===== src/rtl/rv_core_pkg.sv =====
// Shared core package: datapath width, PC controller state encoding and the
// default reset / trap vectors used by the fetch front end.
package rv_core_pkg;

  localparam int XLEN = 32;

  typedef enum logic [1:0] {
    BOOT = 2'd0,
    RUN  = 2'd1,
    TRAP = 2'd2
  } pc_state_t;

  localparam logic [XLEN-1:0] DEF_RESET_VECTOR = 32'h0000_0000;
  localparam logic [XLEN-1:0] DEF_TRAP_VECTOR  = 32'h0000_0100;

endpackage


===== src/rtl/pc_fetch_ctrl.sv =====
// pc_fetch_ctrl: architectural PC register and fetch-request controller.
// Holds the PC, presents it to the external PC+4 adder and to imem, and only
// advances when the fetch handshake (fetch_valid_o && fetch_ready_i) completes.
// Redirects arriving while a request is outstanding are parked in a one-entry
// pending register and applied at the accept.
//
// Optional feature macro: PC_MISALIGN_TRAP_EN
//   defined   : a misaligned next PC raises a trap (TRAP state) instead of loading
//   undefined : low two bits of a loaded PC are cleared; trap outputs tied 0
//
// Ports:
//   clk, rst_n           clock, async active-low reset
//   pc_o                 current PC (adder Addr, imem address)
//   pc_plus4_i           adder NextAddr
//   fetch_valid_o/ready  fetch request handshake
//   stall_i              blocks issue of new requests (never drops a pending one)
//   redirect_valid_i/target_i  branch/jump redirect pulse
//   trap_o, trap_addr_o  misaligned-target trap status
//   trap_clear_i         trap acknowledge
module pc_fetch_ctrl
  import rv_core_pkg::*;
#(
  parameter logic [XLEN-1:0] RESET_VECTOR = DEF_RESET_VECTOR,
  parameter logic [XLEN-1:0] TRAP_VECTOR  = DEF_TRAP_VECTOR
) (
  input  logic            clk,
  input  logic            rst_n,
  output logic [XLEN-1:0] pc_o,
  input  logic [XLEN-1:0] pc_plus4_i,
  output logic            fetch_valid_o,
  input  logic            fetch_ready_i,
  input  logic            stall_i,
  input  logic            redirect_valid_i,
  input  logic [XLEN-1:0] redirect_target_i,
  output logic            trap_o,
  output logic [XLEN-1:0] trap_addr_o,
  input  logic            trap_clear_i
);

  pc_state_t       state_q, state_d;
  logic [XLEN-1:0] pc_q, pc_d;
  logic            fv_q, fv_d;
  logic            pend_vld_q, pend_vld_d;
  logic [XLEN-1:0] pend_tgt_q, pend_tgt_d;
  logic            accept;
  logic            load_req;
  logic [XLEN-1:0] load_tgt;

`ifdef PC_MISALIGN_TRAP_EN
  logic            trap_q, trap_d;
  logic [XLEN-1:0] trap_addr_q, trap_addr_d;
`endif

  assign accept = fv_q & fetch_ready_i;

  always_comb begin
    state_d    = state_q;
    pc_d       = pc_q;
    fv_d       = fv_q;
    pend_vld_d = pend_vld_q;
    pend_tgt_d = pend_tgt_q;
    load_req   = 1'b0;
    load_tgt   = '0;
`ifdef PC_MISALIGN_TRAP_EN
    trap_d      = trap_q;
    trap_addr_d = trap_addr_q;
`endif

    case (state_q)
      // BOOT behaves as an idle RUN cycle so the first edge after reset
      // release already raises the request.
      BOOT, RUN: begin
        state_d = RUN;
        if (accept) begin
          // A redirect in the accept cycle is newer than anything parked.
          load_req   = 1'b1;
          load_tgt   = redirect_valid_i ? redirect_target_i :
                       pend_vld_q       ? pend_tgt_q        : pc_plus4_i;
          pend_vld_d = 1'b0;
          fv_d       = ~stall_i;
        end else if (fv_q) begin
          // Request outstanding: PC must stay stable, park the redirect.
          if (redirect_valid_i) begin
            pend_vld_d = 1'b1;
            pend_tgt_d = redirect_target_i;
          end
        end else begin
          // Idle: a redirect (or a parked one) loads straight into the PC,
          // in the same edge the request may re-rise.
          if (redirect_valid_i) begin
            load_req = 1'b1;
            load_tgt = redirect_target_i;
          end else if (pend_vld_q) begin
            load_req = 1'b1;
            load_tgt = pend_tgt_q;
          end
          pend_vld_d = 1'b0;
          fv_d       = ~stall_i;
        end
      end
`ifdef PC_MISALIGN_TRAP_EN
      TRAP: begin
        // Redirects are dropped while the trap is pending.
        fv_d       = 1'b0;
        pend_vld_d = 1'b0;
        if (trap_clear_i) begin
          pc_d    = TRAP_VECTOR;
          trap_d  = 1'b0;
          state_d = RUN;
        end
      end
`endif
      default: begin
        state_d = BOOT;
        fv_d    = 1'b0;
      end
    endcase

    if (load_req) begin
`ifdef PC_MISALIGN_TRAP_EN
      if (|load_tgt[1:0]) begin
        state_d     = TRAP;
        fv_d        = 1'b0;
        trap_d      = 1'b1;
        trap_addr_d = load_tgt;
      end else begin
        pc_d = load_tgt;
      end
`else
      pc_d = load_tgt & ~32'h3;
`endif
    end
  end

  always_ff @(posedge clk or negedge rst_n) begin
    if (!rst_n) begin
      state_q    <= BOOT;
      pc_q       <= RESET_VECTOR;
      fv_q       <= 1'b0;
      pend_vld_q <= 1'b0;
      pend_tgt_q <= '0;
    end else begin
      state_q    <= state_d;
      pc_q       <= pc_d;
      fv_q       <= fv_d;
      pend_vld_q <= pend_vld_d;
      pend_tgt_q <= pend_tgt_d;
    end
  end

  assign pc_o          = pc_q;
  assign fetch_valid_o = fv_q;

`ifdef PC_MISALIGN_TRAP_EN
  always_ff @(posedge clk or negedge rst_n) begin
    if (!rst_n) begin
      trap_q      <= 1'b0;
      trap_addr_q <= '0;
    end else begin
      trap_q      <= trap_d;
      trap_addr_q <= trap_addr_d;
    end
  end

  assign trap_o      = trap_q;
  assign trap_addr_o = trap_addr_q;
`else
  assign trap_o      = 1'b0;
  assign trap_addr_o = '0;

  // Trap inputs/vector have no function without the trap feature.
  logic unused_trap_cfg;
  assign unused_trap_cfg = ^{TRAP_VECTOR, trap_clear_i};
`endif

endmodule

===== config.mk =====
export PLATFORM = ihp-sg13g2
export DESIGN_NAME = pc_fetch_ctrl
export DESIGN_NICKNAME = d
export VERILOG_FILES = /design/src/rtl/rv_core_pkg.sv /design/src/rtl/pc_fetch_ctrl.sv
export SDC_FILE = /design/constraint.sdc
export NUM_CORES = 1
export LEC_CHECK = 0
export ABC_AREA = 1
export BUFFER_PORTS_ARGS = -buffer_cell sg13g2_buf_2
export CAP_MARGIN = 20
export CORE_MARGIN = 24
export CORE_UTILIZATION = 40
export CTS_BUF_LIST = sg13g2_buf_2 sg13g2_buf_4 sg13g2_buf_8
export CTS_CLUSTER_DIAMETER = 200
export DETAILED_ROUTE_END_ITERATION = 10
export PLACE_DENSITY_LB_ADDON = 0.08
export SETUP_SLACK_MARGIN = 0.05
export SYNTH_ARGS = -nofsm -noshare
export SYNTH_HDL_FRONTEND = slang
export SYNTH_SLANG_ARGS = --single-unit

===== constraint.sdc =====
create_clock -name clk -period 0.9 [get_ports clk]
set_input_delay 0.18 -clock clk [delete_from_list [all_inputs] [get_ports clk]]
set_output_delay 0.18 -clock clk [all_outputs]
set_load 0.02 [all_outputs]

Word level (Yosys, flattened, before mapping). Cells that the tools add are included.

Bits in registers: 66. Input port bits: 70. Word-level logic and storage cells: 33.

Equal/unequal tests: 2. Muxes and demuxes: 19. Bitwise gates (word level): 3. Reduce and logical (&&, ||, !) cells: 4.

Operators by type and width (count): $mux 32 (7); $mux 1 (12); $reduce_and 4->1 (1); $ne 3x2->1 const B (1); $eq 2x1->1 const B (1); $logic_not 2->1 (1); $not 1->1 (2); $reduce_and 2->1 (1); $reduce_or 2->1 (1); $and 1x1->1 (1).

Depth between registers and ports, before layout. Gate-level depths: netlist of the first run.

Word-level depth: 5. Depth in mapped cells: 9. Depth with buffers taken out: 7.

Worst setup path after synthesis of the first run. OpenSTA, ideal clock, no wires.

Path kind: reg2reg. Start: reg fv_q (netlist: fetch_valid_o). End: reg pend_tgt_q[29]. Library setup time: 0.126 ns. Arrival: 0.796 ns. Setup slack: -0.023 ns. Cell stages (with the launch flop): 8. Cell sequence: dfrbpq_1 nand2b_1 buf_2 nand2b_1 buf_2 buf_8 buf_8 o21ai_1.

Word-level cells in the longest chain between the ends: 3.

Ends and longest elaborated chain: start: declaration (RTL line pc_fetch_ctrl.sv:42) `logic fv_q, fv_d;`; start signal: assignment (RTL line pc_fetch_ctrl.sv:145) `fv_q <= fv_d;`; $and 1x1->1 (RTL line pc_fetch_ctrl.sv:54) `assign accept = fv_q & fetch_ready_i;`; $not 1->1 (no line); $reduce_and 4->1 (no line) (*); end signal: assignment (RTL line pc_fetch_ctrl.sv:147) `pend_tgt_q <= pend_tgt_d;`; end: declaration (RTL line pc_fetch_ctrl.sv:44) `logic [XLEN-1:0] pend_tgt_q, pend_tgt_d;`.

Mark *: on every way between the ends. The rest lies on a longest branch, timed or not. A chain may end at the register's enable or synchronous reset.

Worst setup path in the final report of the first run.
Start: reg fv_q (netlist: fetch_valid_o). End: reg pc_q[26] (netlist: pc_o[26]).

Word-level cells in the longest chain between the ends: 3. Elaborated cells between the ends (all ways): 7. Classes of those cells: 6 x mux; 1 x bitwise.

Ends and longest elaborated chain: $mux 32 (tied with other cells) (RTL line pc_fetch_ctrl.sv:81) `end else if (fv_q) begin`; $mux 32 / $mux 1 (equally long branches) (RTL line pc_fetch_ctrl.sv:74) `if (accept) begin`; $mux 32 / $mux 1 (equally long branches) (RTL line pc_fetch_ctrl.sv:69) `case (state_q)`; end signal: assignment (RTL line pc_fetch_ctrl.sv:144) `pc_q <= pc_d;`; end: declaration (RTL line pc_fetch_ctrl.sv:41) `logic [XLEN-1:0] pc_q, pc_d;`.

Parallel ways exist; a longest one is shown, timed or not.

==> flow_summary.yaml, run 1 <==
status:
  status: "finished, violations left"
  violations: "fanout limit"
worst_setup_path:
  crit_path_start_kind: "register"
  r2r-start: "fetch_valid_o$_DFF_PN0_"
  worstPathMaxFanout: 8
  required_ns: 1.12
  reg2reg_depth: 8
  cp-startpoint: "fetch_valid_o$_DFF_PN0_"
  cp_num_buf_inv: 3
  critical_path_class: "reg -> reg"
  worst_setup_path_end_kind: "register"
  cpMaxStageDelayCell: "dfrbpq_2"
  rrSetupSlack_ns: 0.04
  r2r-end: "pc_o[26]$_DFFE_PN0P_"
  arrival_ns: 1.07
  slowest_delay_ns: 0.20
  path_cells: "nand2_1 -> inv_2 -> buf_8 -> buf_16 -> nand3_1 -> nand2_1 -> nand2_2 -> nand2_2"
  cp_top_family: "simple AND/OR/NAND/NOR gates"
logic_synthesis:
  ys_types: 13
  seq_area_frac_synth_pct: 49.0
  synthTopCellsByArea: "dfrbpq_1 49%, nand2_1 21%, nor2b_1 8.8%"
  synth_top_area_share_pct: 49.0
  ys.flop_type: "dfrbpq_1"
  synth_warnings: 1
  syn_avg_cell_area_um2: 13.3
  ys_ff_latch: 62
  yosys.cell_count.top_type: "nand2_1"
  yosys.area.top_type: "dfrbpq_1"
  netlist_area_um2: 6200
  synthTopCellsByCount: "183 x nand2_1, 62 x dfrbpq_1, 60 x nor2b_1"
  netlist_instances: 465
floorplanning:
  start_util_pct: 41.2
  die_h_um: 172
  die_x_um: 172
  taps: 0
  core_area_um2: 15000
  dieArea_um2: 29700
  io_pins: 136
  rows: 32
power_and_ir_drop:
  p_sw_w: 0.00169
  pwr-share-comb_pct: 17.7
  p_leak_nw: 463
  p_int_w: 0.00670
  power_switching_share_pct: 20.2
  ir_worst_vdd_v: 0.0197
  pwr-share-clk_pct: 29.5
  seqPwrFrac_pct: 52.8
  p_total_w: 0.00839
  power_density_nw_per_um2: 969
route:
  firstDrtPassIters: 4
  routed_wirelength_um: 14700
  wl_metal2_um: 7660
  drt.antenna.violating_nets: 0
  dr_wl_metal4_um: 51
  drc: 0
  drtIter0Drc: 134
  routed-wl-metal3_um: 7030
  num_vias: 3046
  via_per_inst: 4.90
  wl_per_cell_um: 23.7
timing:
  fmaxAchievable_ghz: 1.17
  min_period_over_period_pct: 95.2
  final.min_clock_period_ns: 0.857
  worst_clock_skew_ns: 0.00309
  drv_fanout: 1
  finalMaxSlewViolations: 0
  hold_viol_final: 0
  setup_viol_count_final: 0
  tightest_slew_ns: 0.189
  slew_headroom_pct: 92.4
  rsz0062_at_grt: "yes"
  finalSetupTns_ns: 0
  whs_ns: 0.0261
clock_network:
  cts_buffers: 17
  clk_latency_ns: 0.33
  cts_tree: "built"
  numClockSinks: 62
  htree_levels: 4
  path_clk_slew_ns: 0.03
  clk_path_buf_depth: 2
  root_buffer: "buf_4"
global_routing:
  grt_pass1_vias: 3339
  grt_start_max_net_pins: 17
  grt_usage_pct: 6.67
  antenna_found_initial: 0
  grt-ovfl-total: 0
  grt_pass1_wl_um: 21600
finish:
  drive_gt1_share_pct: 33.1
  fin_nets: 679
  insertedDiodeCount: 0
  syn2layout_area_growth_pct: 39.8
  utilization_pct: 57.6
  design_area_um2: 8660
  n_fill_cell: 861
worst_hold_path:
  hold_start: "redirect_target_i[27]"
  hold_end: "pend_tgt_q[27]$_DFFE_PN0P_"
  hold_path_depth: 3
  hold_class: "in -> reg"
place:
  place.gp.congestion: 0.547
  place_area_um2: 7550
  hpwl_um: 11600
  io_buffers: 95
flow_run:
  max-cap-violations: 0
[worst max path at each step]
stage | end | slack [ns] | cells past startpoint
after CTS | pc_o[9]$_DFFE_PN0P_ | 0.03 | 7
after global routing | pc_o[14]$_DFFE_PN0P_ | -0.01 | 7
after global placement | pc_o[4]$_DFFE_PN0P_ | -0.06 | 7
after detailed placement | pc_o[9]$_DFFE_PN0P_ | -0.08 | 9
final | pc_o[26]$_DFFE_PN0P_ | 0.04 | 8
after floorplan | pend_tgt_q[29]$_DFFE_PN0P_ | 0.02 | 7
[power by group through the flow]
| stage | Sequential [W] | Combinational [W] | Clock (W) |
|---|---|---|---|
| floorplan | 0.00450 | 0.000595 | 0 |
| global placement | 0.00440 | 0.00120 | 0 |
| detailed placement | 0.00440 | 0.00122 | 0 |
| CTS | 0.00438 | 0.00123 | 0.00252 |
| global route | 0.00447 | 0.00161 | 0.00264 |
| finish | 0.00443 | 0.00148 | 0.00248 |
[stage by stage]
step,instances,setup WS [ns]
finish,622,0.0430
global route,622,-0.0144
CTS,620,0.0293
detailed placement,587,-0.0808
global placement,587,-0.0643
floorplan,499,0.0229
[flip-flops by register name, indices dropped and copies added, names as in the netlist]
| name | cells |
|---|---|
| pc_o | 30 |
| pend_tgt_q | 30 |
| fetch_valid_o | 1 |
| pend_vld_q | 1 |
[area by class of cell]
class	count	area [um^2]	area share, %
flip-flops and latches	62	3070	35.4
multi-input cells	309	2530	29.2
repair buffers	153	2120	24.4
clock buffers	30	510	5.89
tie cells	35	254	2.93
inverters	31	171	1.97
clock inverters	2	10.9	0.126
[cells by family after synthesis]
group	synth area share [%]
other cells	0.117
compound gates	4.39
flops	49.0
buf+inv	11.0
simple gates	35.5
[layout by cell type, fill, tap and decap left out, types with 3 or more instances in the layout]
cell type,n
inv_1,32
dfrbpq_2,16
buf_8,53
nand2_1,169
buf_1,11
buf_16,4
tielo,35
nand3_1,30
o21ai_1,30
nand2_2,14
buf_2,102
buf_4,12
nor2_2,3
nor2b_1,60
dfrbpq_1,46
[what timing repair did]
action / CTS / global route
setup buffers: 0 / 3
gates cloned: 0 / 0
pin swaps: 0 / 31
endpoints found under the setup margin: 26 / 75
resized for setup: 3 / 69
hold endpoints to repair: 1 / 0
hold buffers: 1 / 0
[tightest hold or removal path, stage by stage]
cell and delay (ns):
buf_2 0.06, inv_1 0.03, o21ai_1 0.05
[metal layers]
layer   global-route usage (%)  vias to the layer above  share of wire [%]
Metal5                       0                        -                  0
Metal4                       0                        0               0.35
Metal3                    11.9                       16                 48
Metal2                    15.1                     1328                 52
Metal1                       -                     1702                  -
Note: power is estimated with default switching activity, not from simulation.
==> run 2, diff against run 1 <==
- CORE_ASPECT_RATIO: not set -> 0.9
==> flow_summary.yaml, run 2 (synthesis results as in run 1) <==
finish:
  design_area_um2: 8940
  syn2layout_area_growth_pct: 44.2
  layout_commonest_cell: "nand2_1"
  final_cell_mix: "158 x nand2_1, 99 x buf_2, 61 x buf_8"
  insertedDiodeCount: 0
  n_fill_cell: 800
  drive_gt1_share_pct: 36.8
  fin_nets: 688
route:
  firstDrtPassIters: 4
  via_per_inst: 4.87
  num_vias: 3071
  wl_per_cell_um: 23.4
  drt.antenna.violating_nets: 0
  drtIter0Drc: 137
  drc: 0
  routed_wirelength_um: 14700
place:
  place_area_um2: 7540
  place.gp.congestion: 0.556
  io_buffers: 95
  hpwl_um: 11900
worst_setup_path:
  critical_path_class: "reg -> reg"
  crit_top_cell: "nand2_1"
  required_ns: 1.11
  cpMaxStageDelayCell: "dfrbpq_2"
  worst_setup_path_end_kind: "register"
  arrival_ns: 1.09
  crit_path_start_kind: "register"
  path_cells: "nor2_2 -> buf_2 -> buf_8 -> nand3_1 -> nand2_1 -> nand2_1 -> nand2_1"
  worstPathMaxFanout: 7
  slowest_delay_ns: 0.19
clock_network:
  htree_levels: 4
  cts_tree: "built"
  numClockSinks: 62
  path_clk_slew_ns: 0.04
  clk_path_buf_depth: 2
  cts_buffers: 17
  clk_latency_ns: 0.33
  root_buffer: "buf_4"
global_routing:
  grt_usage_pct: 6.71
  grt_pass1_wl_um: 22200
  grt-ovfl-total: 0
  grt_pass1_vias: 3347
  grt_start_max_net_pins: 17
  antenna_found_initial: 0
flow_run:
  max-cap-violations: 0
floorplanning:
  io_pins: 136
  rows: 30
  start_util_pct: 41.7
  core_area_um2: 14900
  die_x_um: 179
  taps: 0
  dieArea_um2: 29800
  die_h_um: 166
power_and_ir_drop:
  power_density_nw_per_um2: 955
  ir_worst_vdd_v: 0.0359
  p_leak_nw: 446
  p_total_w: 0.00853
timing:
  fmaxAchievable_ghz: 1.15
  drv_fanout: 1
  setup_viol_count_final: 0
  tightest_slew_ns: 0.191
  finalMaxSlewViolations: 0
  min_period_over_period_pct: 97.0
  final.min_clock_period_ns: 0.873
  slew_headroom_pct: 92.4
  rsz0062_at_grt: "yes"
  hold_viol_final: 0
  worst_clock_skew_ns: 0.00436
status:
  violations: "fanout limit"
  status: "finished, violations left"
worst_hold_path:
  hold_class: "in -> reg"
run 2: cell count changes in the layout (fill, tap and decap cells not counted):
cell      delta
buf_16       +1
dfrbpq_1    -11
inv_4        +1
buf_8        +8
inv_2        -1
buf_1        +5
buf_2        -3
dfrbpq_2    +11
nand2_1     -11
nand2_2     +11
buf_4        -2
run 2: worst max-delay path, delay by kind of cell, from the launching register on:
| family | cells | cell delay [ns] |
|---|---|---|
| simple gates | 5 | 0.36 |
| buf+inv | 2 | 0.22 |
| flops | 1 | 0.19 |
run 2: path summary, 6_finish.rpt:
| check | from | slack (ns) | to | cells after the start |
|---|---|---|---|---|
| min in group asynchronous | rst_n | 0.11 | pend_tgt_q[10]$_DFFE_PN0P_ | 2 |
| worst max register to register | pend_vld_q$_DFFE_PN0P_ | 0.03 | pc_o[23]$_DFFE_PN0P_ | 7 |
| max in group asynchronous | rst_n | 0.54 | pc_o[14]$_DFFE_PN0P_ | 3 |
| worst min-delay path | redirect_target_i[21] | 0.03 | pend_tgt_q[21]$_DFFE_PN0P_ | 3 |
| worst min register to register | pend_tgt_q[21]$_DFFE_PN0P_ | 0.28 | pend_tgt_q[21]$_DFFE_PN0P_ | 2 |
| worst max-delay path | pend_vld_q$_DFFE_PN0P_ | 0.03 | pc_o[23]$_DFFE_PN0P_ | 7 |
run 2: area by class of cell:
class                   instances  area [um^2]  share of cell area, %
tie cells                      35          254                   2.84
clock inverters                 2         10.9                  0.122
repair buffers                162         2330                   26.1
multi-input cells             309         2570                   28.8
inverters                      31          174                   1.95
clock buffers                  30          510                   5.70
flip-flops and latches         62         3090                   34.5
run 2: layer usage:
layer   GRT usage [%]  wire length, um  vias to the layer above
Metal1              -                -                     1720
Metal2           14.7             7290                     1335
Metal3           12.3             7400                       16
Metal4              0               48                        0
Metal5              0                0                        -
run 2: what timing repair did:
item | in CTS | in global routing
setup buffers | 1 | 3
pin swaps | 0 | 19
gates resized for setup | 6 | 106
hold buffers | 1 | 0
endpoints found under the hold margin | 1 | 0
cloned | 0 | 0
setup endpoints to repair | 33 | 78
run 2: metrics by stage:
stage	utilization [%]	TNS (ns)	hold slack (ns)	instances	setup slack (ns)
global placement	50.7	-1.25	0.274	594	-0.0492
global route	60.1	-0.108	0.00135	631	-0.0231
detailed placement	50.7	-1.97	0.278	594	-0.0855
finish	60.1	0	0.0262	631	0.0268
floorplan	-	0	0.249	499	0.0229
CTS	54.6	0	0.0132	628	0.0292
run 2: where the power goes:
group / internal (W) / switching [W]
clock: 0.00162 / 0.000859
combinational: 0.000907 / 0.000678
sequential: 0.00429 / 0.000182
